The PDK used here is ASAP7 with modified .lib files: the timing, capacitance and power values were changed, while the .lef, .gds and wire RC files are unchanged. All results below are for the modified .lib, and differ from what the original PDK gives.

--- src/rtl/div_pkg.sv ---
// Shared definitions for the non-restoring divider: FSM state encoding,
// the default operand width and a constant-function counter sizer.
package div_pkg;

   localparam int DIV_WIDTH_DEFAULT = 32;

   typedef enum logic [1:0] {
      IDLE,
      RUN,
      FIX,
      DONE
   } state_t;

   // Never returns less than one so a counter always has at least one bit.
   function automatic int clog2(input int value);
      int result;
      result = 0;
      while ((1 << result) < value) begin
         result++;
      end
      return (result < 1) ? 1 : result;
   endfunction

endpackage

--- src/rtl/div_addsub.sv ---
// (WIDTH+1)-bit add/subtract built as a full-adder ripple chain.
// Subtraction inverts operand b and injects the carry-in; the final carry-out is dropped.
module div_addsub #(
   parameter int WIDTH = 32
) (
   input  logic [WIDTH:0] i_a,
   input  logic [WIDTH:0] i_b,
   input  logic           i_sub,
   output logic [WIDTH:0] o_sum
);

   logic [WIDTH:0] w_bx;
   logic [WIDTH:0] w_carry;

   assign w_carry[0] = i_sub;

   for (genvar i = 0; i <= WIDTH; i++) begin : g_fa
      assign w_bx[i]  = i_b[i] ^ i_sub;
      assign o_sum[i] = i_a[i] ^ w_bx[i] ^ w_carry[i];
      if (i < WIDTH) begin : g_carry
         assign w_carry[i+1] = (i_a[i] & w_bx[i]) | (w_carry[i] & (i_a[i] ^ w_bx[i]));
      end
   end

endmodule

--- src/rtl/nonrestoring_divider.sv ---
// Sequential non-restoring divider: one quotient bit per clock, start/done handshake.
// Define SIGNED_DIV_EN for two's-complement operands (truncation toward zero).
module nonrestoring_divider
   import div_pkg::*;
#(
   parameter int WIDTH = DIV_WIDTH_DEFAULT
) (
   input  logic             clk,
   input  logic             rst_n,
   input  logic             start,
   input  logic [WIDTH-1:0] dividend,
   input  logic [WIDTH-1:0] divisor,
   output logic             busy,
   output logic             done,
   output logic [WIDTH-1:0] quotient,
   output logic [WIDTH-1:0] remainder,
   output logic             div_by_zero
);

   localparam int CW = clog2(WIDTH);

   state_t           r_state;
   state_t           w_next;
   logic [WIDTH:0]   r_P;
   logic [WIDTH-1:0] r_A;
   logic [WIDTH-1:0] r_D;
   logic [CW-1:0]    r_cnt;

   logic [WIDTH:0]   w_addA;
   logic [WIDTH:0]   w_sum;
   logic [WIDTH:0]   w_fixP;
   logic             w_sub;
   logic [WIDTH-1:0] w_magN;
   logic [WIDTH-1:0] w_magD;
   logic [WIDTH-1:0] w_qOut;
   logic [WIDTH-1:0] w_rOut;

   // The single adder shifts-and-adds in RUN and applies the final correction in FIX.
   assign w_addA = (r_state == FIX) ? r_P : {r_P[WIDTH-1:0], r_A[WIDTH-1]};
   assign w_sub  = (r_state == FIX) ? 1'b0 : ~r_P[WIDTH];
   assign w_fixP = r_P[WIDTH] ? w_sum : r_P;

   div_addsub #(.WIDTH(WIDTH)) u_addsub (
      .i_a   (w_addA),
      .i_b   ({1'b0, r_D}),
      .i_sub (w_sub),
      .o_sum (w_sum)
   );

`ifdef SIGNED_DIV_EN
   logic r_negN;
   logic r_negD;

   assign w_magN = dividend[WIDTH-1] ? -dividend : dividend;
   assign w_magD = divisor[WIDTH-1]  ? -divisor  : divisor;
   assign w_qOut = (r_negN ^ r_negD) ? -r_A : r_A;
   assign w_rOut = r_negN ? -w_fixP[WIDTH-1:0] : w_fixP[WIDTH-1:0];

   always_ff @(posedge clk or negedge rst_n) begin
      if (!rst_n) begin
         r_negN <= 1'b0;
         r_negD <= 1'b0;
      end else if (r_state == IDLE && start) begin
         r_negN <= dividend[WIDTH-1];
         r_negD <= divisor[WIDTH-1];
      end
   end
`else
   assign w_magN = dividend;
   assign w_magD = divisor;
   assign w_qOut = r_A;
   assign w_rOut = w_fixP[WIDTH-1:0];
`endif

   always_ff @(posedge clk or negedge rst_n) begin
      if (!rst_n) begin
         r_state <= IDLE;
      end else begin
         r_state <= w_next;
      end
   end

   always_comb begin
      w_next = r_state;
      case (r_state)
         IDLE: if (start) w_next = (divisor == '0) ? DONE : RUN;
         RUN:  if (r_cnt == '0) w_next = FIX;
         FIX:  w_next = DONE;
         DONE: w_next = IDLE;
         default: w_next = IDLE;
      endcase
   end

   always_comb begin
      busy = (r_state != IDLE);
      done = (r_state == DONE);
   end

   // Divide-by-zero results are loaded at acceptance so they are valid alongside done.
   always_ff @(posedge clk or negedge rst_n) begin
      if (!rst_n) begin
         r_P         <= '0;
         r_A         <= '0;
         r_D         <= '0;
         r_cnt       <= '0;
         quotient    <= '0;
         remainder   <= '0;
         div_by_zero <= 1'b0;
      end else begin
         case (r_state)
            IDLE: begin
               if (start) begin
                  r_A   <= w_magN;
                  r_D   <= w_magD;
                  r_P   <= '0;
                  r_cnt <= CW'(WIDTH - 1);
                  if (divisor == '0) begin
                     quotient    <= '1;
                     remainder   <= dividend;
                     div_by_zero <= 1'b1;
                  end
               end
            end
            RUN: begin
               r_P   <= w_sum;
               r_A   <= {r_A[WIDTH-2:0], ~w_sum[WIDTH]};
               r_cnt <= r_cnt - 1'b1;
            end
            FIX: begin
               r_P         <= w_fixP;
               quotient    <= w_qOut;
               remainder   <= w_rOut;
               div_by_zero <= 1'b0;
            end
            default: ;
         endcase
      end
   end

endmodule

--- config.mk ---
export PLATFORM = asap7
export DESIGN_NAME = nonrestoring_divider
export DESIGN_NICKNAME = d
export VERILOG_FILES = /design/src/rtl/div_pkg.sv /design/src/rtl/div_addsub.sv /design/src/rtl/nonrestoring_divider.sv
export SDC_FILE = /design/constraint.sdc
export NUM_CORES = 1
export LEC_CHECK = 0
export BC_NLDM_LIB_FILES = /design/modified/asap7sc7p5t_AO_RVT_FF_nldm_211120.lib /design/modified/asap7sc7p5t_INVBUF_RVT_FF_nldm_220122.lib /design/modified/asap7sc7p5t_OA_RVT_FF_nldm_211120.lib /design/modified/asap7sc7p5t_SIMPLE_RVT_FF_nldm_211120.lib /design/modified/asap7sc7p5t_SEQ_RVT_FF_nldm_220123.lib
export BUFFER_PORTS_ARGS = -buffer_cell BUFx2_ASAP7_75t_R
export CORE_ASPECT_RATIO = 0.75
export CORE_MARGIN = 1.5
export CORE_UTILIZATION = 45
export CORNER = BC
export DETAILED_ROUTE_END_ITERATION = 12
export PLACE_DENSITY = 0.7
export SETUP_SLACK_MARGIN = 15.0
export SYNTH_ARGS = -nofsm -noshare
export SYNTH_HDL_FRONTEND = slang
export SYNTH_SLANG_ARGS = --single-unit
export TNS_END_PERCENT = 30
--- constraint.sdc ---
# times in ps, capacitances in fF
create_clock -name clk -period 1030 [get_ports clk]
set_input_delay 103 -clock clk [delete_from_list [all_inputs] [get_ports clk]]
set_output_delay 103 -clock clk [all_outputs]
set_load 2 [all_outputs]
--- asap7_excerpts/config.mk ---
# Excerpt of asap7/config.mk
# The design's config.mk overrides what is set with ?=.
export DONT_USE_CELLS          = *x1p*_ASAP7* *xp*_ASAP7*
export DONT_USE_CELLS          += SDF* ICG*
export PLACE_DENSITY ?= 0.60
export MIN_ROUTING_LAYER       ?= M2
export MIN_CLK_ROUTING_LAYER   ?= M4
export MAX_ROUTING_LAYER       ?= M7
--- asap7_excerpts/tech.lef ---
# Excerpt of asap7/lef/asap7_tech_1x_201209.lef
LAYER M1
  TYPE ROUTING ;
  DIRECTION VERTICAL ;
  PITCH 0.036 ;
  WIDTH 0.018 ;
END M1
LAYER M2
  TYPE ROUTING ;
  DIRECTION HORIZONTAL ;
  WIDTH 0.018 ;
  PITCH 0.045 0.036 ;
END M2
LAYER M3
  TYPE ROUTING ;
  DIRECTION VERTICAL ;
  PITCH 0.036 ;
  WIDTH 0.018 ;
END M3
LAYER M4
  TYPE ROUTING ;
  DIRECTION HORIZONTAL ;
  PITCH 0.048 ;
  WIDTH 0.024 ;
END M4
LAYER M5
  TYPE ROUTING ;
  DIRECTION VERTICAL ;
  PITCH 0.048 ;
  WIDTH 0.024 ;
END M5
LAYER M6
  TYPE ROUTING ;
  DIRECTION HORIZONTAL ;
  PITCH 0.064 ;
  WIDTH 0.032 ;
END M6
LAYER M7
  TYPE ROUTING ;
  DIRECTION VERTICAL ;
  PITCH 0.064 ;
  WIDTH 0.032 ;
  TYPE ROUTING ;
  DIRECTION VERTICAL ;
END M7
# Excerpt of asap7/lef/asap7sc7p5t_28_R_1x_220121a.lef
SITE asap7sc7p5t
  CLASS CORE ;
  SIZE 0.054 BY 0.270 ;
END asap7sc7p5t
--- asap7_excerpts/setRC.tcl ---
# Excerpt of asap7/setRC.tcl
# kohm/um and fF/um, for estimates until the routed wires are extracted.
set_layer_rc -layer M2 -resistance 4.62311E-02 -capacitance 1.84542E-01
set_layer_rc -layer M3 -resistance 3.63251E-02 -capacitance 1.53955E-01
set_layer_rc -layer M4 -resistance 2.03083E-02 -capacitance 1.89434E-01
set_layer_rc -layer M5 -resistance 1.93005E-02 -capacitance 1.71593E-01
set_layer_rc -layer M6 -resistance 1.18619E-02 -capacitance 1.76146E-01
set_layer_rc -layer M7 -resistance 1.25311E-02 -capacitance 1.47030E-01
set_wire_rc -signal -resistance 3.23151E-02 -capacitance 1.73323E-01
set_wire_rc -clock -resistance 5.13971E-02 -capacitance 1.44549E-01
--- asap7_excerpts/modified/cells.lib ---
/* Modified .lib (not the original ASAP7 values) */
/* An excerpt, not the whole library; the values are the modified ones that the flow read. Cells:
   for some kinds of gate, the type with the most instances after synthesis of run 1. It also covers
   part of the worst setup path after synthesis of run 1. Delay tables are given for some arcs of
   that path, cut to the rows and columns near its slews and loads. Where several tables fit an
   arc's edges, the slowest sets its delay; tables that set no delay on this path are left out. The
   other tables are samples, cut to their first index points. Units and nominal conditions, the same
   in each file, are given once. Everything else is left out. */
/* /design/modified/asap7sc7p5t_AO_RVT_FF_nldm_211120.lib (modified) */
library (asap7sc7p5t_AO_RVT_FF_nldm_211120) {
  delay_model : table_lookup;
  capacitive_load_unit (1,ff);
  leakage_power_unit : "1pW";
  time_unit : "1ps";
  voltage_unit : "1V";
  nom_voltage : 0.77;
  lu_table_template (delay_template_7x7_x1) {
    variable_1 : input_net_transition;
    variable_2 : total_output_net_capacitance;
  }
  power_lut_template (power_template_7x7_x1) {
    variable_1 : input_transition_time;
    variable_2 : total_output_net_capacitance;
  }
  cell (AO21x1_ASAP7_75t_R) {
    area : 0.08748;
    leakage_power () {
      value : 86.1159;
    }
    pin (Y) {
      direction : output;
      function : "(A1 * A2) + (B)";
      internal_power () {
        related_pin : "B";
        when : "(!A1 * !A2)";
        rise_power (power_template_7x7_x1) {
          index_1 ("5, 10, 20");
          index_2 ("0.72, 1.44");
          values ( \
            "0.146984, 0.153899", \
            "0.139927, 0.145617", \
            "0.135794, 0.140952" \
          );
        }
      }
    }
    pin (A1) {
      direction : input;
      capacitance : 0.520807;
    }
    pin (A2) {
      direction : input;
      capacitance : 0.532705;
    }
    pin (B) {
      direction : input;
      capacitance : 0.532949;
    }
  }
  cell (AO22x2_ASAP7_75t_R) {
    area : 0.1458;
    pin (Y) {
      direction : output;
      function : "(A1 * A2) + (B1 * B2)";
      timing () {
        related_pin : "B1";
        timing_sense : positive_unate;
        timing_type : combinational;
        when : "(!A1 * A2 * B2)";
        cell_fall (delay_template_7x7_x1) {
          index_1 ("5, 10");
          index_2 ("1.44, 2.88");
          values ( \
            "11.3038, 12.8184", \
            "12.1532, 13.6675" \
          );
        }
      }
    }
    pin (A1) {
      direction : input;
      capacitance : 0.481071;
    }
    pin (A2) {
      direction : input;
      capacitance : 0.522852;
    }
    pin (B1) {
      direction : input;
      capacitance : 0.51188;
    }
    pin (B2) {
      direction : input;
      capacitance : 0.544963;
    }
  }
}
/* /design/modified/asap7sc7p5t_INVBUF_RVT_FF_nldm_220122.lib (modified) */
library (asap7sc7p5t_INVBUF_RVT_FF_nldm_211120) {
  lu_table_template (delay_template_7x7_x1) {
    variable_1 : input_net_transition;
    variable_2 : total_output_net_capacitance;
  }
  cell (BUFx2_ASAP7_75t_R) {
    area : 0.0729;
    leakage_power () {
      value : 93.0671;
    }
    pin (Y) {
      direction : output;
      function : "A";
    }
    pin (A) {
      direction : input;
      capacitance : 0.611665;
    }
  }
  cell (BUFx3_ASAP7_75t_R) {
    area : 0.08748;
    pin (Y) {
      direction : output;
      function : "A";
      timing () {
        related_pin : "A";
        timing_sense : positive_unate;
        timing_type : combinational;
        cell_fall (delay_template_7x7_x1) {
          index_1 ("5, 10");
          index_2 ("2.88, 5.76");
          values ( \
            "12.2693, 14.6869", \
            "13.7067, 16.1183" \
          );
        }
      }
    }
    pin (A) {
      direction : input;
      capacitance : 0.735124;
    }
  }
  cell (INVx1_ASAP7_75t_R) {
    area : 0.04374;
    leakage_power () {
      value : 30.3331;
    }
    pin (Y) {
      direction : output;
      function : "!A";
      timing () {
        related_pin : "A";
        timing_sense : negative_unate;
        timing_type : combinational;
        cell_rise (delay_template_7x7_x1) {
          index_1 ("10, 20, 40");
          index_2 ("0.72, 1.44");
          values ( \
            "5.15819, 6.84248", \
            "6.77535, 9.01259", \
            "9.03443, 12.0012" \
          );
        }
      }
    }
    pin (A) {
      direction : input;
      capacitance : 0.772599;
    }
  }
}
/* /design/modified/asap7sc7p5t_OA_RVT_FF_nldm_211120.lib (modified) */
library (asap7sc7p5t_OA_RVT_FF_nldm_211120) {
  lu_table_template (delay_template_7x7_x1) {
    variable_1 : input_net_transition;
    variable_2 : total_output_net_capacitance;
  }
  power_lut_template (power_template_7x7_x1) {
    variable_1 : input_transition_time;
    variable_2 : total_output_net_capacitance;
  }
  cell (OA211x2_ASAP7_75t_R) {
    area : 0.11664;
    leakage_power () {
      value : 95.5869;
    }
    pin (Y) {
      direction : output;
      function : "(A1 * B * C) + (A2 * B * C)";
      timing () {
        related_pin : "C";
        timing_sense : positive_unate;
        timing_type : combinational;
        when : "(A1 * A2 * B)";
        cell_fall (delay_template_7x7_x1) {
          index_1 ("5, 10");
          index_2 ("1.44, 2.88, 5.76");
          values ( \
            "26.8723, 29.7476, 34.3159", \
            "28.3839, 31.2724, 35.8533" \
          );
        }
      }
      internal_power () {
        related_pin : "C";
        when : "(!A1 * A2 * B)";
        rise_power (power_template_7x7_x1) {
          index_1 ("5, 10, 20");
          index_2 ("1.44, 2.88, 5.76");
          values ( \
            "0.389412, 0.399592, 0.415261", \
            "0.385801, 0.395637, 0.41144", \
            "0.381319, 0.389628, 0.394474" \
          );
        }
      }
    }
    pin (A1) {
      direction : input;
      capacitance : 0.643988;
    }
    pin (A2) {
      direction : input;
      capacitance : 0.678799;
    }
    pin (B) {
      direction : input;
      capacitance : 0.52005;
    }
    pin (C) {
      direction : input;
      capacitance : 0.532241;
    }
  }
}
/* /design/modified/asap7sc7p5t_SIMPLE_RVT_FF_nldm_211120.lib (modified) */
library (asap7sc7p5t_SIMPLE_RVT_FF_nldm_250407) {
  lu_table_template (delay_template_7x7) {
    variable_1 : input_net_transition;
    variable_2 : total_output_net_capacitance;
  }
  cell (AND2x2_ASAP7_75t_R) {
    area : 0.08748;
    pin (Y) {
      direction : output;
      function : "(A * B)";
      timing () {
        related_pin : "B";
        timing_sense : positive_unate;
        timing_type : combinational;
        cell_fall (delay_template_7x7) {
          index_1 ("10, 20, 40");
          index_2 ("1.44, 2.88");
          values ( \
            "13.5472, 15.499", \
            "16.3296, 18.268", \
            "20.5143, 22.5753" \
          );
        }
      }
    }
    pin (A) {
      direction : input;
      capacitance : 0.503319;
    }
    pin (B) {
      direction : input;
      capacitance : 0.51354;
    }
  }
  cell (AND3x1_ASAP7_75t_R) {
    area : 0.08748;
    cell_leakage_power : 58.6789;
    leakage_power () {
      value : 58.6789;
    }
    pin (Y) {
      direction : output;
      function : "(A * B * C)";
    }
    pin (A) {
      direction : input;
      capacitance : 0.581457;
    }
    pin (B) {
      direction : input;
      capacitance : 0.545078;
    }
    pin (C) {
      direction : input;
      capacitance : 0.574421;
    }
  }
  cell (FAx1_ASAP7_75t_R) {
    area : 0.20412;
    cell_leakage_power : 136.704;
    leakage_power () {
      value : 136.704;
    }
    pin (CON) {
      direction : output;
      function : "(!A * !B) + (!A * !CI) + (!B * !CI)";
      timing () {
        related_pin : "A";
        timing_sense : negative_unate;
        timing_type : combinational;
        when : "(B * !CI)";
        cell_rise (delay_template_7x7) {
          index_1 ("10, 20, 40");
          index_2 ("0.72, 1.44");
          values ( \
            "13.0903, 16.3141", \
            "15.1961, 18.4197", \
            "18.393, 22.0943" \
          );
        }
      }
    }
    pin (SN) {
      direction : output;
      function : "(A * B * !CI) + (A * !B * CI) + (!A * B * CI) + (!A * !B * !CI)";
    }
    pin (A) {
      direction : input;
      capacitance : 1.83895;
    }
    pin (B) {
      direction : input;
      capacitance : 2.01778;
    }
    pin (CI) {
      direction : input;
      capacitance : 1.48616;
    }
  }
  cell (NAND2x1_ASAP7_75t_R) {
    area : 0.08748;
    cell_leakage_power : 99.311;
    leakage_power () {
      value : 99.311;
    }
    pin (Y) {
      direction : output;
      function : "(!A) + (!B)";
      timing () {
        related_pin : "A";
        timing_sense : negative_unate;
        timing_type : combinational;
        cell_rise (delay_template_7x7) {
          index_1 ("5, 10, 20");
          index_2 ("0.72, 1.44");
          values ( \
            "4.42032, 5.5616", \
            "5.35457, 6.50267", \
            "7.00775, 8.37381" \
          );
        }
      }
    }
    pin (A) {
      direction : input;
      capacitance : 0.852394;
    }
    pin (B) {
      direction : input;
      capacitance : 0.853634;
    }
  }
  cell (NOR2x1_ASAP7_75t_R) {
    area : 0.08748;
    cell_leakage_power : 48.1665;
    leakage_power () {
      value : 48.1665;
    }
    pin (Y) {
      direction : output;
      function : "(!A * !B)";
      timing () {
        related_pin : "A";
        timing_sense : negative_unate;
        timing_type : combinational;
        cell_rise (delay_template_7x7) {
          index_1 ("5, 10");
          index_2 ("0.72, 1.44, 2.88");
          values ( \
            "6.38392, 8.16131, 11.6376", \
            "7.53061, 9.36473, 12.8585" \
          );
        }
      }
    }
    pin (A) {
      direction : input;
      capacitance : 0.958707;
    }
    pin (B) {
      direction : input;
      capacitance : 0.971687;
    }
  }
  cell (OR3x1_ASAP7_75t_R) {
    area : 0.08748;
    cell_leakage_power : 69.8944;
    leakage_power () {
      value : 69.8944;
    }
    pin (Y) {
      direction : output;
      function : "(A) + (B) + (C)";
      timing () {
        related_pin : "C";
        timing_sense : positive_unate;
        timing_type : combinational;
        cell_fall (delay_template_7x7) {
          index_1 ("5, 10, 20");
          index_2 ("0.72, 1.44, 2.88");
          values ( \
            "12.4413, 14.0586, 16.7419", \
            "12.9985, 14.6151, 17.2978", \
            "14.0712, 15.6804, 18.3643" \
          );
        }
      }
    }
    pin (A) {
      direction : input;
      capacitance : 0.503345;
    }
    pin (B) {
      direction : input;
      capacitance : 0.472154;
    }
    pin (C) {
      direction : input;
      capacitance : 0.497626;
    }
  }
  cell (TIEHIx1_ASAP7_75t_R) {
    area : 0.04374;
    cell_leakage_power : 1.18484;
    leakage_power () {
      value : 1.18484;
    }
    pin (H) {
      direction : output;
      function : "1";
    }
  }
  cell (XNOR2x2_ASAP7_75t_R) {
    area : 0.16038;
    cell_leakage_power : 166.714;
    leakage_power () {
      value : 166.714;
    }
    pin (Y) {
      direction : output;
      function : "(A * B) + (!A * !B)";
    }
    pin (A) {
      direction : input;
      capacitance : 1.04977;
    }
    pin (B) {
      direction : input;
      capacitance : 0.98391;
    }
  }
  cell (XOR2x2_ASAP7_75t_R) {
    area : 0.16038;
    pin (Y) {
      direction : output;
      function : "(A * !B) + (!A * B)";
      timing () {
        related_pin : "B";
        timing_sense : non_unate;
        timing_type : combinational;
        cell_rise (delay_template_7x7) {
          index_1 ("10, 20");
          index_2 ("1.44, 2.88, 5.76");
          values ( \
            "18.2823, 20.1728, 23.3906", \
            "20.4137, 22.3025, 25.5219" \
          );
        }
      }
    }
    pin (A) {
      direction : input;
      capacitance : 0.965951;
    }
    pin (B) {
      direction : input;
      capacitance : 1.04929;
    }
  }
}
/* /design/modified/asap7sc7p5t_SEQ_RVT_FF_nldm_220123.lib (modified) */
library (asap7sc7p5t_SEQ_RVT_FF_nldm_220123) {
  lu_table_template (delay_template_7x7) {
    variable_1 : input_net_transition;
    variable_2 : total_output_net_capacitance;
  }
  power_lut_template (passive_power_template_7x1) {
    variable_1 : input_transition_time;
  }
  cell (DFFASRHQNx1_ASAP7_75t_R) {
    area : 0.37908;
    leakage_power () {
      value : 249.779;
    }
    pin (QN) {
      direction : output;
      function : "IQN";
      timing () {
        related_pin : "CLK";
        timing_sense : non_unate;
        timing_type : rising_edge;
        cell_fall (delay_template_7x7) {
          index_1 ("5, 10, 20");
          index_2 ("0.72, 1.44");
          values ( \
            "21.5482, 23.86", \
            "22.4522, 24.767", \
            "24.1055, 26.4166" \
          );
        }
      }
    }
    pin (CLK) {
      direction : input;
      capacitance : 0.513215;
      internal_power () {
        when : "(!D * !RESETN * !SETN * !QN)";
        rise_power (passive_power_template_7x1) {
          index_1 ("5, 10");
          values ( \
            "0.431505, 0.425261" \
          );
        }
      }
    }
    pin (D) {
      direction : input;
      capacitance : 0.635898;
    }
    pin (RESETN) {
      direction : input;
      capacitance : 0.818967;
    }
    pin (SETN) {
      direction : input;
      capacitance : 1.18775;
    }
    ff (IQN,IQNN) {
      clear : "!SETN";
      clocked_on : "CLK";
      next_state : "!D";
      preset : "!RESETN";
    }
  }
}
Results with the modified .lib:
## Word-level counts from Yosys, hierarchy flattened

Index checks and enable logic that the tools add are counted.

- Flip-flop bits (word level): 169
- Input bits: 67
- Output and inout port bits: 67
- Logic and storage cells: 245

- Add/sub/neg operators: 1
- Equal/unequal tests: 6
- Multiplexer cells: 22
- Bitwise gates (word level): 196
- Reduce and logical (&&, ||, !) cells: 12

Operator list:

| cell | number |
|---|---|
| 32-bit case mux with 2 select lines | 3 |
| 32-bit 2-to-1 mux | 5 |
| 33-bit 2-to-1 mux | 3 |
| 33-bit case mux with 3 select lines | 1 |
| 1-bit bitwise XOR | 98 |
| 1-bit AND | 64 |
| 32-bit zero test | 1 |
| 1-bit bitwise OR | 32 |
| 5-bit case mux with 2 select lines | 1 |
| 2-bit case mux with 4 select lines | 1 |
| 2-bit AND reduction | 4 |
| 2-bit 2-to-1 mux | 3 |
| 2-bit != test, second input constant | 3 |
| 2-bit nonzero test | 3 |
| 5-bit zero test | 1 |
| 5-bit 2-to-1 mux | 1 |
| 5-bit by 1-bit subtractor with 5-bit output, second input constant | 1 |
| 2-bit == test, second input constant | 2 |
| 1-bit 2-to-1 mux | 3 |
| 3-bit AND reduction | 1 |
| 3-bit nonzero test | 1 |
| 2-bit by 1-bit == test with 1-bit output, second input constant | 1 |
| 2-bit zero test | 1 |
| 1-bit NOT | 2 |
| 1-bit case mux with 2 select lines | 1 |

## Longest topological paths before layout

Gate-level depths: netlist of run 1.

- Depth after elaboration: 71
- Gate-level depth with buffers: 72
- Depth with buffers taken out: 69

## Cells and area by module

Synthesis of run 1 repeated with hierarchy kept, for this count alone.

- Cell total of the unflattened synthesis: 1156
- Area, all modules: 159.039 um^2

By module, submodules not included:

| module | times used | cells an instance | area each (um^2) | sequential area each (um^2) |
|---|---|---|---|---|
| nonrestoring_divider | 1 | 1023 | 142.724 | 64.065 |
| div_addsub | 1 | 133 | 16.315 | 0.000 |

## Worst setup path after synthesis of run 1

OpenSTA, ideal clock, no wires.

- Kind: flip-flop to flip-flop
- Start point: register r_P[32]
- End point: register remainder[31]
- Library setup time: 2.7 ps
- Data arrival time: 889.4 ps
- Data required time: 1027.3 ps
- Path slack: 137.8 ps
- Stages on the path, launching flop included: 72
- Path buffers: 4
- Clock period less this slack: 892.2 ps
- Cells stage by stage: DFFASRHQNx1 BUFx3 INVx1 BUFx3 AO21x1 BUFx2 BUFx3 XOR2x2 FAx1 FAx1 INVx1 FAx1 INVx1 FAx1 INVx1 FAx1 INVx1 FAx1 [... 36 more ...] INVx1 FAx1 INVx1 FAx1 INVx1 FAx1 INVx1 FAx1 INVx1 FAx1 INVx1 FAx1 INVx1 FAx1 AND2x2 OR3x1 OA211x2 AO22x2

- Longest elaborated chain between the ends: 69
- Elaborated cells between the ends (all ways): 162
- Those cells by class: mux: 3; bitwise: 159

Ends and longest elaborated chain:

| item | line | RTL |
|---|---|---|
| start: declaration | nonrestoring_divider.sv:24 | `logic [WIDTH:0] r_P;` |
| start signal: assignment | nonrestoring_divider.sv:125 | `r_P <= w_sum;` |
| start signal: assignment | nonrestoring_divider.sv:130 | `r_P <= w_fixP;` |
| 1-bit NOT | nonrestoring_divider.sv:40 | `assign w_sub = (r_state == FIX) ? 1'b0 : ~r_P[WIDTH];` |
| 1-bit 2-to-1 mux | nonrestoring_divider.sv:40 |  |
| 1-bit bitwise XOR | div_addsub.sv:18 | `assign w_bx[i] = i_b[i] ^ i_sub;` |
| 1-bit bitwise XOR | div_addsub.sv:21 | `assign w_carry[i+1] = (i_a[i] & w_bx[i]) \| (w_carry[i] & (i_a[i] ^ w_bx[i]));` |
| 1-bit AND | div_addsub.sv:21 |  |
| 1-bit bitwise OR | div_addsub.sv:21 |  |
| 1-bit AND | div_addsub.sv:21 |  |
| 1-bit bitwise OR | div_addsub.sv:21 |  |
| [... 53 more ...] | -- |  |
| 1-bit bitwise OR | div_addsub.sv:21 |  |
| 1-bit AND | div_addsub.sv:21 |  |
| 1-bit bitwise OR | div_addsub.sv:21 |  |
| 1-bit AND | div_addsub.sv:21 |  |
| 1-bit bitwise OR | div_addsub.sv:21 |  |
| 1-bit bitwise XOR | div_addsub.sv:19 | `assign o_sum[i] = i_a[i] ^ w_bx[i] ^ w_carry[i];` |
| 33-bit 2-to-1 mux * | nonrestoring_divider.sv:41 | `assign w_fixP = r_P[WIDTH] ? w_sum : r_P;` |
| 32-bit case mux with 2 select lines * | nonrestoring_divider.sv:110 | `case (r_state)` |
| end signal: assignment | nonrestoring_divider.sv:119 | `remainder <= dividend;` |
| end signal: assignment | nonrestoring_divider.sv:132 | `remainder <= w_rOut;` |
| end: declaration | nonrestoring_divider.sv:16 | `output logic [WIDTH-1:0] remainder,` |

Every way passes the cells marked *; elsewhere a longest branch is shown, timed or not.
A chain may end at the register's enable or synchronous reset.

## Worst setup path after layout of run 1

- Start point: register r_state[0]
- End point: register remainder[31]

- Longest elaborated chain between the ends: 69
- Elaborated cells between the ends (all ways): 168
- Those cells by class: eq/ne: 3; mux: 4; bitwise: 158; reduce/logical: 3

Ends and longest elaborated chain:

| item | line | RTL |
|---|---|---|
| start: declaration | nonrestoring_divider.sv:22 | `state_t r_state;` |
| start signal: assignment | nonrestoring_divider.sv:79 | `r_state <= w_next;` |
| 2-bit == test | nonrestoring_divider.sv:39, nonrestoring_divider.sv:40, nonrestoring_divider.sv:110 |  |
| 1-bit 2-to-1 mux | nonrestoring_divider.sv:40 |  |
| 1-bit bitwise XOR | div_addsub.sv:18 |  |
| 1-bit bitwise XOR | div_addsub.sv:21 |  |
| 1-bit AND | div_addsub.sv:21 |  |
| 1-bit bitwise OR | div_addsub.sv:21 |  |
| 1-bit AND | div_addsub.sv:21 |  |
| 1-bit bitwise OR | div_addsub.sv:21 |  |
| [... 53 more ...] | -- |  |
| 1-bit bitwise OR | div_addsub.sv:21 |  |
| 1-bit AND | div_addsub.sv:21 |  |
| 1-bit bitwise OR | div_addsub.sv:21 |  |
| 1-bit AND | div_addsub.sv:21 |  |
| 1-bit bitwise OR | div_addsub.sv:21 |  |
| 1-bit bitwise XOR | div_addsub.sv:19 |  |
| 33-bit 2-to-1 mux | nonrestoring_divider.sv:41 |  |
| 32-bit case mux with 2 select lines | nonrestoring_divider.sv:110 |  |

Parallel ways exist; a longest one is shown, timed or not.

## The excerpt's cells in the synthesized netlist of run 1

Cells by type:

| library cell | number | area (um^2) |
|---|---|---|
| DFFASRHQNx1 | 169 | 64.065 |
| INVx1 | 137 | 5.992 |
| OA211x2 | 114 | 13.297 |
| AO21x1 | 73 | 6.386 |
| BUFx2 | 71 | 5.176 |
| NAND2x1 | 67 | 5.861 |
| OR3x1 | 58 | 5.074 |
| NOR2x1 | 36 | 3.149 |
| XNOR2x2 | 33 | 5.293 |
| AND3x1 | 32 | 2.799 |
| FAx1 | 31 | 6.328 |
| AO22x2 | 25 | 3.645 |
| BUFx3 | 17 | 1.487 |
| AND2x2 | 12 | 1.050 |
| XOR2x2 | 1 | 0.160 |
| TIEHIx1 | 1 | 0.044 |
| other types (18) | 177 | 24.567 |
| all cells | 1054 | 154.373 |

## Cell delays on the worst setup path before layout of run 1

OpenSTA, ideal clock, no wires.

- Kind: flip-flop to flip-flop
- Clock arrival at the launching flip-flop: 0.0 ps

Arc by arc:

| library cell | arc | edge in and out | input slew (ps) | load capacitance (fF) | cell delay (ps) |
|---|---|---|---|---|---|
| DFFASRHQNx1 | CLK to QN | rise to fall | 0.0 | 0.74 | 20.7 |
| BUFx3 | A to Y | fall to fall | 8.5 | 5.37 | 15.4 |
| INVx1 | A to Y | fall to rise | 10.8 | 1.35 | 6.8 |
| BUFx3 | A to Y | rise to rise | 8.6 | 6.09 | 15.6 |
| AO21x1 | B to Y | rise to rise | 13.6 | 0.61 | 7.4 |
| BUFx2 | A to Y | rise to rise | 4.4 | 4.17 | 15.0 |
| BUFx3 | A to Y | rise to rise | 13.7 | 9.69 | 19.8 |
| XOR2x2 | B to Y | rise to rise | 20.0 | 2.01 | 21.2 |
| FAx1 | B to CON | rise to fall | 7.8 | 1.84 | 15.0 |
| FAx1 | A to CON | fall to rise | 23.2 | 0.77 | 15.9 |
| INVx1 | A to Y | rise to fall | 23.0 | 1.84 | 9.2 |
| FAx1 | A to CON | fall to rise | 11.3 | 0.77 | 13.6 |
| [... 48 more ...] | -- | -- | -- | -- | -- |
| INVx1 | A to Y | rise to fall | 21.6 | 1.84 | 9.0 |
| FAx1 | A to CON | fall to rise | 11.0 | 0.77 | 13.5 |
| INVx1 | A to Y | rise to fall | 21.6 | 1.84 | 9.0 |
| FAx1 | A to CON | fall to rise | 11.0 | 0.77 | 13.5 |
| INVx1 | A to Y | rise to fall | 21.6 | 1.84 | 9.0 |
| FAx1 | A to CON | fall to rise | 11.0 | 0.77 | 13.5 |
| INVx1 | A to Y | rise to fall | 21.6 | 1.84 | 9.0 |
| FAx1 | A to SN | fall to fall | 11.0 | 1.40 | 31.5 |
| AND2x2 | B to Y | fall to fall | 23.9 | 0.50 | 15.9 |
| OR3x1 | C to Y | fall to fall | 4.7 | 0.52 | 12.0 |
| OA211x2 | C to Y | fall to fall | 4.8 | 0.51 | 24.9 |
| AO22x2 | B1 to Y | fall to fall | 8.8 | 0.63 | 11.1 |

- Data arrival time: 889.4 ps
- Data required time: 1027.3 ps
- Path slack: 137.8 ps

Results with the modified .lib:
==> tab_implementation.tex, run 1 <==
\begin{tabular}{lr}
\hline
Metric & Value \\
\hline
\multicolumn{2}{l}{\textbf{Clock network}} \\
Register clock-pin slew on the reported worst setup and hold paths & roughly 11 ps \\
TritonCTS buffer count & 17 \\
TritonCTS Sinks & 169 \\
Post-CTS Setup Bufs & 0 \\
H-tree depth & 4 \\
Hold bufs inserted after CTS & 0 \\
Post-cts repair resize count & 0 \\
Clock tree from TritonCTS & built \\
Cell chosen for the clock root & BUFx8\_ASAP7\_75t\_R \\
Number of buffers on the longest clock path & 2 \\
Clock latency of the later-clocked register in the worst-skew pair & between 50 and 60 ps \\
\multicolumn{2}{l}{\textbf{Drt}} \\
DR vias & $\sim$11000 \\
Wire length after detailed routing & between 3 and 4 mm \\
DR iter-0 viols & 345 \\
Number of optimization iterations in the first detailed-route pass & 4 \\
Routed wire per std cell & between 2 and 2.5 um \\
Post-detailed-route count of antenna-violating nets & 0 \\
Vias per std cell & just under 8 \\
DRC violations left & 0 \\
\multicolumn{2}{l}{\textbf{Setup path}} \\
Register-to-Register Path Depth & between 60 and 70 \\
Kind of capture point of the worst setup path & flip-flop \\
R2R Path Start & r\_state[0]\$\_DFFE\_PN0P\_ \\
Critical path fanouts, max & 29 \\
R2r endpoint & remainder[31]\$\_DFFE\_PN0P\_ \\
CP max-delay cell & DFFASRHQNx1\_ASAP7\_75t\_R \\
Count of buffer and inverter cells on the critical path & 29 \\
Worst setup path category & flip-flop to flip-flop \\
Most numerous cell on the critical path & FAx1\_ASAP7\_75t\_R \\
Cell family with most CP delay & adder cells \\
Crit-path max cell delay & around 57 ps \\
Worst-case register-to-register setup slack & 106 ps \\
Worst path required time & roughly 1100 ps \\
Kind of start point of the critical path & flip-flop \\
Endpoint arrival time on the critical path & roughly 1000 ps \\
\multicolumn{2}{l}{\textbf{STA}} \\
Remaining max-slew budget at the tightest pin & about 28\% \\
Final period utilization & 89.74\% \\
Worst-case setup margin in the final layout & approximately 110 ps \\
Worst Max-Slew Pin Slew & approximately 230 ps \\
Number of slew-limit violations in the final report & 0 \\
Largest clock skew in the final design & between 6 and 7 ps \\
RSZ-0062 raised after global routing & no \\
Post-Route Hold Slack & roughly 20 ps \\
Time the final worst path needs with I/O delays and setup & around 920 ps \\
Total negative setup slack & 0 ps \\
Achievable frequency & around 1.1 GHz \\
Number of endpoints failing setup at the final stage & 0 \\
Final hold violations & 0 \\
\multicolumn{2}{l}{\textbf{Layout}} \\
Fraction of final layout cells sized beyond drive strength 1 & approximately 29\% \\
Synthesis-to-layout area growth & 14.13\% \\
Nets@finish & approximately 1400 \\
Antenna diode count & 0 \\
Final Instance Count excl. Fillers & around 1400 \\
\multicolumn{2}{l}{\textbf{Global routing}} \\
Pin count of the biggest net entering global routing & slightly above 90 \\
Global routing usage summed across all routing layers & a little under a tenth \\
Via count of the first global-routing pass & slightly below 10000 \\
Remaining global-route overflow & 0 \\
Global-route wire length before repair & around 5.5 mm \\
\multicolumn{2}{l}{\textbf{Place}} \\
Routability congestion estimate from global placement & approximately 0.55 \\
Port Buffer Count & 133 \\
Place WS & 105.8 ps \\
Half-perimeter wire length of the detailed placement result & between 2 and 2.5 mm \\
Placed Cells & 1386 \\
\multicolumn{2}{l}{\textbf{Worst hold path}} \\
Endpoint of the worst hold path & quotient[18]\$\_DFFE\_PN0P\_ \\
Hold path startpoint & r\_A[18]\$\_DFFE\_PN0P\_ \\
Worst hold stages & 1 \\
Class of the worst hold path & flip-flop to flip-flop \\
\multicolumn{2}{l}{\textbf{Floorplanning}} \\
Placeable core region & 334.0 um\^{}2 \\
Initial standard-cell utilization of the core & 46.22\% \\
Die area & 464.3 um\^{}2 \\
Row Count & 58 \\
Boundary pin count & around 130 \\
Die height & 19.04 um \\
Die width & 24.39 um \\
\multicolumn{2}{l}{\textbf{Status}} \\
Result of the run & finished, final reports clean \\
\multicolumn{2}{l}{\textbf{Synth}} \\
Synth Area per Inst & 0.1465 um\^{}2 \\
Gate count after technology mapping & roughly 1100 \\
Share of synthesized registers carrying an async set or reset & 100.0\% \\
Post-Syn Area & about 150 um\^{}2 \\
Register area share after synthesis & between 40\% and 50\% \\
Cells taking the most area after synthesis & DFFASRHQNx1\_ASAP7\_75t\_R (41\%), OA211x2\_ASAP7\_75t\_R (8.6\%), AO21x1\_ASAP7\_75t\_R (4.1\%) \\
Post-synth top flop & DFFASRHQNx1\_ASAP7\_75t\_R \\
Top cell type by total area after synthesis & DFFASRHQNx1\_ASAP7\_75t\_R \\
Top-area cell type share of the netlist area & 41.50\% \\
Total number of yosys warnings & 1 \\
Total of flip-flops plus latches after synthesis & around 170 \\
Most common library cells after synthesis & DFFASRHQNx1\_ASAP7\_75t\_R (169), INVx1\_ASAP7\_75t\_R (137), OA211x2\_ASAP7\_75t\_R (114) \\
Most numerous cell in the Yosys netlist & DFFASRHQNx1\_ASAP7\_75t\_R \\
Count of different cell masters after synthesis & 34 \\
\multicolumn{2}{l}{\textbf{Flow run}} \\
Number of max-cap violations & 0 \\
\hline
\end{tabular}
==> state kept, by name, summed over array words and instances, names as in the netlist <==
register,flops
r_A,32
r_cnt,5
remainder,32
r_P,33
r_state,2
div_by_zero,1
quotient,32
r_D,32
==> cell usage in the layout, fill, tap and decap left out, types with 25 or more instances in the layout <==
cell | Yosys | final
AND3x1_ASAP7_75t_R | 32 | 32
AO21x1_ASAP7_75t_R | 73 | 73
AO22x2_ASAP7_75t_R | 25 | 25
AOI211x1_ASAP7_75t_R | 27 | 27
AOI21x1_ASAP7_75t_R | 33 | 33
AOI22x1_ASAP7_75t_R | 37 | 37
BUFx2_ASAP7_75t_R | 71 | 132
DFFASRHQNx1_ASAP7_75t_R | 169 | 169
FAx1_ASAP7_75t_R | 31 | 31
INVx1_ASAP7_75t_R | 137 | 137
NAND2x1_ASAP7_75t_R | 67 | 67
NOR2x1_ASAP7_75t_R | 36 | 36
OA211x2_ASAP7_75t_R | 114 | 114
OAI22x1_ASAP7_75t_R | 27 | 27
OR3x1_ASAP7_75t_R | 58 | 58
TIEHIx1_ASAP7_75t_R | 1 | 169
XNOR2x2_ASAP7_75t_R | 33 | 33
==> worst max-delay path by stage <==
stage | endpoint | cells past startpoint | slack, ps | start
CTS | remainder[31]$_DFFE_PN0P_ | 66 | 101 | r_state[0]$_DFFE_PN0P_
detailed placement | remainder[31]$_DFFE_PN0P_ | 66 | 106 | r_state[0]$_DFFE_PN0P_
global placement | remainder[31]$_DFFE_PN0P_ | 66 | 110 | r_state[0]$_DFFE_PN0P_
floorplan | remainder[31]$_DFFE_PN0P_ | 71 | 138 | r_P[32]$_DFFE_PN0P_
global route | remainder[31]$_DFFE_PN0P_ | 66 | 58 | r_state[0]$_DFFE_PN0P_
finish | remainder[31]$_DFFE_PN0P_ | 66 | 106 | r_state[0]$_DFFE_PN0P_
==> cell families after synthesis <==
| logic type | synth area share [%] |
|---|---|
| buffers and inverters | 9.010 |
| flip-flops | 41.50 |
| other | 0.02833 |
| XOR/XNOR | 3.532 |
| AO/OA/AOI/OAI | 29.17 |
| AND/OR/NAND/NOR | 12.66 |
| adder cells (fa/ha/maj) | 4.099 |
==> routing by layer <==
metal	wire length (um)	global-route usage, %
M5	133	2.479
M7	0	0
M3	1787	18.01
M6	0	0
M2	1275	21.72
M4	338	2.518
==> layout make-up <==
type	instances	area, um^2
multi-input combinational	652	76.36
clock inverter	9	1.123
timing repair buffer	143	10.94
tap	116	3.383
fill	1699	157.8
tie	169	7.392
clock buffer	23	6.940
inverter	137	5.992
sequential	169	64.06
==> through the flow <==
step                      util, %  instance area [um^2]
final                       52.75                 176.2
after global routing        52.75                 176.2
after CTS                   52.75                 176.2
after detailed placement    50.33                 168.1
after global placement      50.24                 167.8
after floorplan                 -                 161.7
Power of run 1 is not shown: default switching activity piles up to over one toggle a cycle in this logic, so the estimate is an artifact.
==> run 2, diff against run 1 <==
Settings changed: ABC_AREA from default to 1.
Results with the modified .lib:
==> tab_implementation.tex, run 2 <==
\begin{tabular}{lr}
\hline
Metric & Value \\
\hline
\multicolumn{2}{l}{\textbf{Layout}} \\
Nets@finish & 1536 (+11\%) \\
Commonest cells after routing, fill and taps aside & NAND2x1\_ASAP7\_75t\_R (302), DFFASRHQNx1\_ASAP7\_75t\_R (169), TIEHIx1\_ASAP7\_75t\_R (169), INVx1\_ASAP7\_75t\_R (154), BUFx2\_ASAP7\_75t\_R (132) \\
Synthesis-to-layout area growth & 13.42\% \\
Post-route design area & 182.8 um\^{}2 (+3.8\%) \\
Final Instance Count excl. Fillers & 1571 (+11\%) \\
Fraction of final layout cells sized beyond drive strength 1 & 25.64\% (-3.7 points) \\
Max FFs per register & 33 (unchanged) \\
Antenna diode count & 0 (unchanged) \\
Most common cell after layout, fill and taps aside & NAND2x1\_ASAP7\_75t\_R \\
Register with the most flip-flops & r\_P \\
\multicolumn{2}{l}{\textbf{Clock network}} \\
TritonCTS buffer count & 17 (unchanged) \\
Clock tree from TritonCTS & built \\
Number of buffers on the longest clock path & 2 (unchanged) \\
H-tree depth & 4 (unchanged) \\
Post-cts repair resize count & 0 (unchanged) \\
Post-CTS Setup Bufs & 0 (unchanged) \\
Cell chosen for the clock root & BUFx8\_ASAP7\_75t\_R \\
Register clock-pin slew on the reported worst setup and hold paths & 9 ps (about the same) \\
TritonCTS Sinks & 169 (unchanged) \\
Hold bufs inserted after CTS & 0 (unchanged) \\
Clock latency of the later-clocked register in the worst-skew pair & 58 ps (about the same) \\
\multicolumn{2}{l}{\textbf{STA}} \\
Total negative setup slack & 0 ps (unchanged) \\
Time the final worst path needs with I/O delays and setup & 946.4 ps (+22.05 ps) \\
Final period utilization & 91.88\% (+2.1 points) \\
Final hold violations & 0 (unchanged) \\
Achievable frequency & 1.057 GHz (-2.3\%) \\
Number of slew-limit violations in the final report & 0 (unchanged) \\
Largest clock skew in the final design & 8.063 ps (+1.169 ps) \\
RSZ-0062 raised after global routing & no \\
Post-Route Hold Slack & 23.82 ps (+4.304 ps) \\
Remaining max-slew budget at the tightest pin & 30.82\% (+2.8 points) \\
Number of endpoints failing setup at the final stage & 0 (unchanged) \\
Worst Max-Slew Pin Slew & 221.4 ps (-9.003 ps) \\
\multicolumn{2}{l}{\textbf{Synth}} \\
Post-Syn Area & 161.2 um\^{}2 (+4.4\%) \\
Share of synthesized registers carrying an async set or reset & 100.0\% (unchanged) \\
Top cell type by total area after synthesis & DFFASRHQNx1\_ASAP7\_75t\_R \\
Post-synth top flop & DFFASRHQNx1\_ASAP7\_75t\_R \\
Synth Area per Inst & 0.1369 um\^{}2 (-6.6\%) \\
Top-area cell type share of the netlist area & 39.74\% (-1.8 points) \\
Most numerous cell in the Yosys netlist & NAND2x1\_ASAP7\_75t\_R \\
Gate count after technology mapping & 1178 (+12\%) \\
Count of different cell masters after synthesis & 28 (-18\%) \\
Register area share after synthesis & 39.74\% (-1.8 points) \\
Total number of yosys warnings & 1 (unchanged) \\
Total of flip-flops plus latches after synthesis & 169 (unchanged) \\
Most common library cells after synthesis & NAND2x1\_ASAP7\_75t\_R (302), DFFASRHQNx1\_ASAP7\_75t\_R (169), INVx1\_ASAP7\_75t\_R (154) \\
Cells taking the most area after synthesis & DFFASRHQNx1\_ASAP7\_75t\_R (40\%), NAND2x1\_ASAP7\_75t\_R (16\%), NAND2x2\_ASAP7\_75t\_R (4.9\%) \\
\multicolumn{2}{l}{\textbf{Setup path}} \\
Kind of capture point of the worst setup path & flip-flop \\
Kind of start point of the critical path & flip-flop \\
Critical path fanouts, max & 46 (+59\%) \\
Endpoint arrival time on the critical path & 996 ps (+21 ps) \\
Worst setup path category & flip-flop to flip-flop \\
Worst path required time & 1079 ps (about the same) \\
CP max-delay cell & BUFx3\_ASAP7\_75t\_R \\
Crit-path max cell delay & 41 ps (-15 ps) \\
Most numerous cell on the critical path & FAx1\_ASAP7\_75t\_R \\
\multicolumn{2}{l}{\textbf{Global routing}} \\
Remaining global-route overflow & 0 (unchanged) \\
Via count of the first global-routing pass & 9593 (-3.1\%) \\
Global-route wire length before repair & 5.266 mm (-3.7\%) \\
Global routing usage summed across all routing layers & 8.497\% (-0.62 points) \\
Pin count of the biggest net entering global routing & 95 (+2.2\%) \\
\multicolumn{2}{l}{\textbf{Drt}} \\
Post-detailed-route count of antenna-violating nets & 0 (unchanged) \\
DR iter-0 viols & 243 (-30\%) \\
Routed wire per std cell & 2.110 um (-15\%) \\
Number of optimization iterations in the first detailed-route pass & 4 (unchanged) \\
Wire length after detailed routing & 3.315 mm (-6.2\%) \\
DR vias & 10429 (-6.2\%) \\
DRC violations left & 0 (unchanged) \\
Vias per std cell & 6.638 (-15\%) \\
\multicolumn{2}{l}{\textbf{Flow run}} \\
Number of max-cap violations & 0 (unchanged) \\
\multicolumn{2}{l}{\textbf{Floorplanning}} \\
Row Count & 60 (+3.4\%) \\
Placeable core region & 353.4 um\^{}2 (+5.8\%) \\
Initial standard-cell utilization of the core & 45.61\% (-0.60 points) \\
Die height & 19.39 um (+1.8\%) \\
Die width & 24.86 um (+1.9\%) \\
Die area & 482.0 um\^{}2 (+3.8\%) \\
Boundary pin count & 134 (unchanged) \\
\multicolumn{2}{l}{\textbf{Place}} \\
Area of placed instances & 175.5 um\^{}2 (+4.4\%) \\
Port Buffer Count & 133 (unchanged) \\
Half-perimeter wire length of the detailed placement result & 2.423 mm (+1.4\%) \\
Placed Cells & 1539 (+11\%) \\
Routability congestion estimate from global placement & 0.5687 (+3.2\%) \\
\multicolumn{2}{l}{\textbf{Status}} \\
Result of the run & finished, final reports clean \\
\multicolumn{2}{l}{\textbf{Worst hold path}} \\
Class of the worst hold path & flip-flop to flip-flop \\
\hline
\end{tabular}
-- run 2: cell type report --
type,count,area [um^2]
Clock buffer,21,6.444
Clock inverter,11,0.8748
Fill cell,1866,170.6
Inverter,161,7.159
Multi-Input combinational cell,780,83.03
Sequential cell,169,64.06
Tap cell,120,3.499
Tie cell,169,7.392
Timing Repair Buffer,140,10.38
-- run 2: cell families after synthesis --
logic type	after synthesis	synth area share, %
buf+inv	228	8.728
flops	169	39.74
xor+xnor	32	3.184
simple gates	477	28.05
other cells	1	0.02713
fa+ha+maj	31	3.925
compound gates	240	16.35
-- run 2: worst paths after layout --
kind | to | slack (ps) | cells after the start | startpoint
min | r_P[21]$_DFFE_PN0P_ | 24 | 1 | r_P[21]$_DFFE_PN0P_
max reg2reg | remainder[31]$_DFFE_PN0P_ | 84 | 70 | r_state[1]$_DFFE_PN0P_
min reg2reg | r_P[21]$_DFFE_PN0P_ | 24 | 1 | r_P[21]$_DFFE_PN0P_
min in group asynchronous | quotient[8]$_DFFE_PN0P_ | 80 | 1 | rst_n
max | remainder[31]$_DFFE_PN0P_ | 84 | 70 | r_state[1]$_DFFE_PN0P_
max in group asynchronous | r_D[29]$_DFFE_PN0P_ | 822 | 2 | rst_n
-- run 2: critical path, delay by kind of cell (launching register included) --
family,cells,cell delay [ps]
adders and majority gates,31,463
buffers and inverters,31,325
AOI/OAI and AO/OA,4,57
DFF,1,37
and+or+nand+nor,4,37
-- run 2: per-stage QoR --
step	utilization, %	setup slack, ps
finish	51.74	83.61
CTS	51.74	84.87
detailed placement	49.67	91.82
global route	51.74	36.99
global placement	49.67	100.6
floorplan	-	173.4
-- run 2: metal layers --
metal  vias to the layer above  wire length (um)  global-route usage (%)
M7                           -                 0                       0
M6                           0                 0                       0
M5                           4               123                   2.377
M4                         113               330                   2.887
M3                         600              1539                   15.54
M2                        5799              1322                   21.18
M1                        3913                 -                       -
Power of run 2 is left out for the same reason.
==> run 3, diff against run 2 <==
Settings changed: BUFFER_PORTS_ARGS -buffer_cell BUFx2_ASAP7_75t_R to -buffer_cell BUFx3_ASAP7_75t_R, CELL_PAD_IN_SITES_DETAIL_PLACEMENT from default to 0, CELL_PAD_IN_SITES_GLOBAL_PLACEMENT from default to 1, PLACE_DENSITY 0.7 to 0.82.
Results with the modified .lib:
==> tab_implementation.tex, run 3 (synthesis gave the netlist of run 2 again) <==
\begin{tabular}{lr}
\hline
Metric & Value \\
\hline
\multicolumn{2}{l}{\textbf{Flow run}} \\
Number of max-cap violations & 0 (unchanged) \\
\multicolumn{2}{l}{\textbf{Floorplanning}} \\
Row Count & 60 (unchanged) \\
Die height & 19.39 um (unchanged) \\
Placeable core region & 353.4 um\^{}2 (unchanged) \\
Die width & 24.86 um (unchanged) \\
Boundary pin count & 134 (unchanged) \\
Initial standard-cell utilization of the core & 45.61\% (unchanged) \\
Die area & 482.0 um\^{}2 (unchanged) \\
\multicolumn{2}{l}{\textbf{STA}} \\
Worst-case setup margin in the final layout & 81.31 ps (-2.296 ps) \\
Achievable frequency & 1.054 GHz (-0.24\%) \\
Largest clock skew in the final design & 5.374 ps (-2.689 ps) \\
Remaining max-slew budget at the tightest pin & 27.23\% (-3.6 points) \\
RSZ-0062 raised after global routing & no \\
Final period utilization & 92.11\% (+0.22 points) \\
Total negative setup slack & 0 ps (unchanged) \\
Final hold violations & 0 (unchanged) \\
Worst Max-Slew Pin Slew & 232.9 ps (+11.48 ps) \\
Number of slew-limit violations in the final report & 0 (unchanged) \\
Time the final worst path needs with I/O delays and setup & 948.7 ps (+2.296 ps) \\
Number of endpoints failing setup at the final stage & 0 (unchanged) \\
\multicolumn{2}{l}{\textbf{Drt}} \\
DR vias & 10405 (-0.23\%) \\
Wire length after detailed routing & 3.268 mm (-1.4\%) \\
Vias per std cell & 6.627 (-0.17\%) \\
DR iter-0 viols & 232 (-4.5\%) \\
Number of optimization iterations in the first detailed-route pass & 3 (-1) \\
DRC violations left & 0 (unchanged) \\
Post-detailed-route count of antenna-violating nets & 0 (unchanged) \\
Routed wire per std cell & 2.082 um (-1.4\%) \\
\multicolumn{2}{l}{\textbf{Layout}} \\
Fraction of final layout cells sized beyond drive strength 1 & 25.59\% (-0.051 points) \\
Fraction of the core area covered by cells at the end of the flow & 52.23\% (+0.49 points) \\
Synthesis-to-layout area growth & 14.51\% \\
FF+latch area & 64.06 um\^{}2 (unchanged) \\
Register with the most flip-flops & r\_P \\
Commonest cells after routing, fill and taps aside & NAND2x1\_ASAP7\_75t\_R (302), DFFASRHQNx1\_ASAP7\_75t\_R (169), TIEHIx1\_ASAP7\_75t\_R (169), INVx1\_ASAP7\_75t\_R (154), BUFx3\_ASAP7\_75t\_R (139) \\
Fillers & 1897 (+1.7\%) \\
Max FFs per register & 33 (unchanged) \\
Most common cell after layout, fill and taps aside & NAND2x1\_ASAP7\_75t\_R \\
Nets@finish & 1537 (+0.065\%) \\
Antenna diode count & 0 (unchanged) \\
Final Instance Count excl. Fillers & 1570 (-0.064\%) \\
Footprint of the multi-input gates & 83.03 um\^{}2 (unchanged) \\
\multicolumn{2}{l}{\textbf{Setup path}} \\
Kind of capture point of the worst setup path & flip-flop \\
Critical path fanouts, max & 51 (+11\%) \\
CP max-delay cell & BUFx3\_ASAP7\_75t\_R \\
Crit-path max cell delay & 46 ps (+4 ps) \\
Worst path required time & 1080 ps (about the same) \\
Worst setup path category & flip-flop to flip-flop \\
Worst-case register-to-register setup slack & 81 ps (-2 ps) \\
R2r endpoint & remainder[31]\$\_DFFE\_PN0P\_ \\
Kind of start point of the critical path & flip-flop \\
R2R Path Start & r\_state[1]\$\_DFFE\_PN0P\_ \\
Endpoint arrival time on the critical path & 998 ps (+3 ps) \\
Register-to-Register Path Depth & 66 (-5.7\%) \\
\multicolumn{2}{l}{\textbf{Clock network}} \\
H-tree depth & 4 (unchanged) \\
Register clock-pin slew on the reported worst setup and hold paths & 10 ps (about the same) \\
TritonCTS buffer count & 17 (unchanged) \\
Post-CTS Setup Bufs & 0 (unchanged) \\
TritonCTS Sinks & 169 (unchanged) \\
Number of buffers on the longest clock path & 2 (unchanged) \\
Post-cts repair resize count & 0 (unchanged) \\
Hold bufs inserted after CTS & 0 (unchanged) \\
Clock latency of the later-clocked register in the worst-skew pair & 56 ps (-2 ps) \\
Clock tree from TritonCTS & built \\
Cell chosen for the clock root & BUFx8\_ASAP7\_75t\_R \\
\multicolumn{2}{l}{\textbf{Place}} \\
Routability congestion estimate from global placement & 0.5769 (+1.4\%) \\
Port Buffer Count & 133 (unchanged) \\
Place WS & 91.19 ps (-0.6297 ps) \\
Placed Cells & 1540 (+0.065\%) \\
Half-perimeter wire length of the detailed placement result & 2.397 mm (-1.1\%) \\
\multicolumn{2}{l}{\textbf{Global routing}} \\
Pin count of the biggest net entering global routing & 115 (+21\%) \\
Global-route wire length before repair & 5.174 mm (-1.7\%) \\
Remaining global-route overflow & 0 (unchanged) \\
Highest-utilization routing layer at the global route stage & M2 \\
M3 layer usage reported by global route & 15.55\% (about the same) \\
Global Route M4 Usage & 2.432\% (-0.45 points) \\
Via count of the first global-routing pass & 9581 (-0.13\%) \\
M2 track demand over resource in global routing & 20.70\% (-0.48 points) \\
Global routing usage summed across all routing layers & 8.312\% (-0.19 points) \\
\multicolumn{2}{l}{\textbf{Worst hold path}} \\
Class of the worst hold path & flip-flop to flip-flop \\
Endpoint of the worst hold path & r\_P[24]\$\_DFFE\_PN0P\_ \\
Hold path startpoint & r\_P[24]\$\_DFFE\_PN0P\_ \\
Worst hold stages & 1 (unchanged) \\
\multicolumn{2}{l}{\textbf{Status}} \\
Result of the run & finished, final reports clean \\
\hline
\end{tabular}
==> run 3: per-layer routing <==
layer  vias to the layer above  routed length (um)
M1                        3913                   -
M3                         543                1539
M2                        5834                1321
M6                           0                   0
M7                           -                   0
M4                         115                 288
M5                           0                 119
==> run 3: worst max-delay path by stage <==
stage	from	endpoint	slack [ps]	cells past startpoint
after CTS	r_state[1]$_DFFE_PN0P_	remainder[31]$_DFFE_PN0P_	83	70
after detailed placement	r_state[1]$_DFFE_PN0P_	remainder[31]$_DFFE_PN0P_	91	66
after global placement	r_state[1]$_DFFE_PN0P_	remainder[31]$_DFFE_PN0P_	98	66
final	r_state[1]$_DFFE_PN0P_	remainder[31]$_DFFE_PN0P_	81	66
after floorplan	r_state[1]$_DFFE_PN0P_	remainder[31]$_DFFE_PN0P_	173	70
after global routing	r_state[1]$_DFFE_PN0P_	remainder[31]$_DFFE_PN0P_	29	70
==> run 3: final cells by class <==
class,instances,area share [%]
clock inverter,7,0.2369
tap,120,1.896
inverter,161,3.878
timing repair buffer,141,6.808
clock buffer,23,3.491
sequential,169,34.71
tie,169,4.004
multi-input combinational,780,44.98
==> run 3: critical path: cells and delay by family, from the launching register on <==
family / cells / cell delay [ps]
AOI/OAI and AO/OA: 3 / 60
DFF: 1 / 37
and+or+nand+nor: 3 / 35
adders and majority gates: 29 / 435
buffers and inverters: 31 / 350
==> run 3: through the flow <==
step / hold slack (ps) / cell area, um^2
after floorplan: 21.72 / 168.6
after global placement: 23.03 / 177.5
after detailed placement: 23.14 / 177.7
after CTS: 23.41 / 184.6
after global routing: 24.09 / 184.6
final: 23.60 / 184.6
Power of run 3 is left out for the same reason.
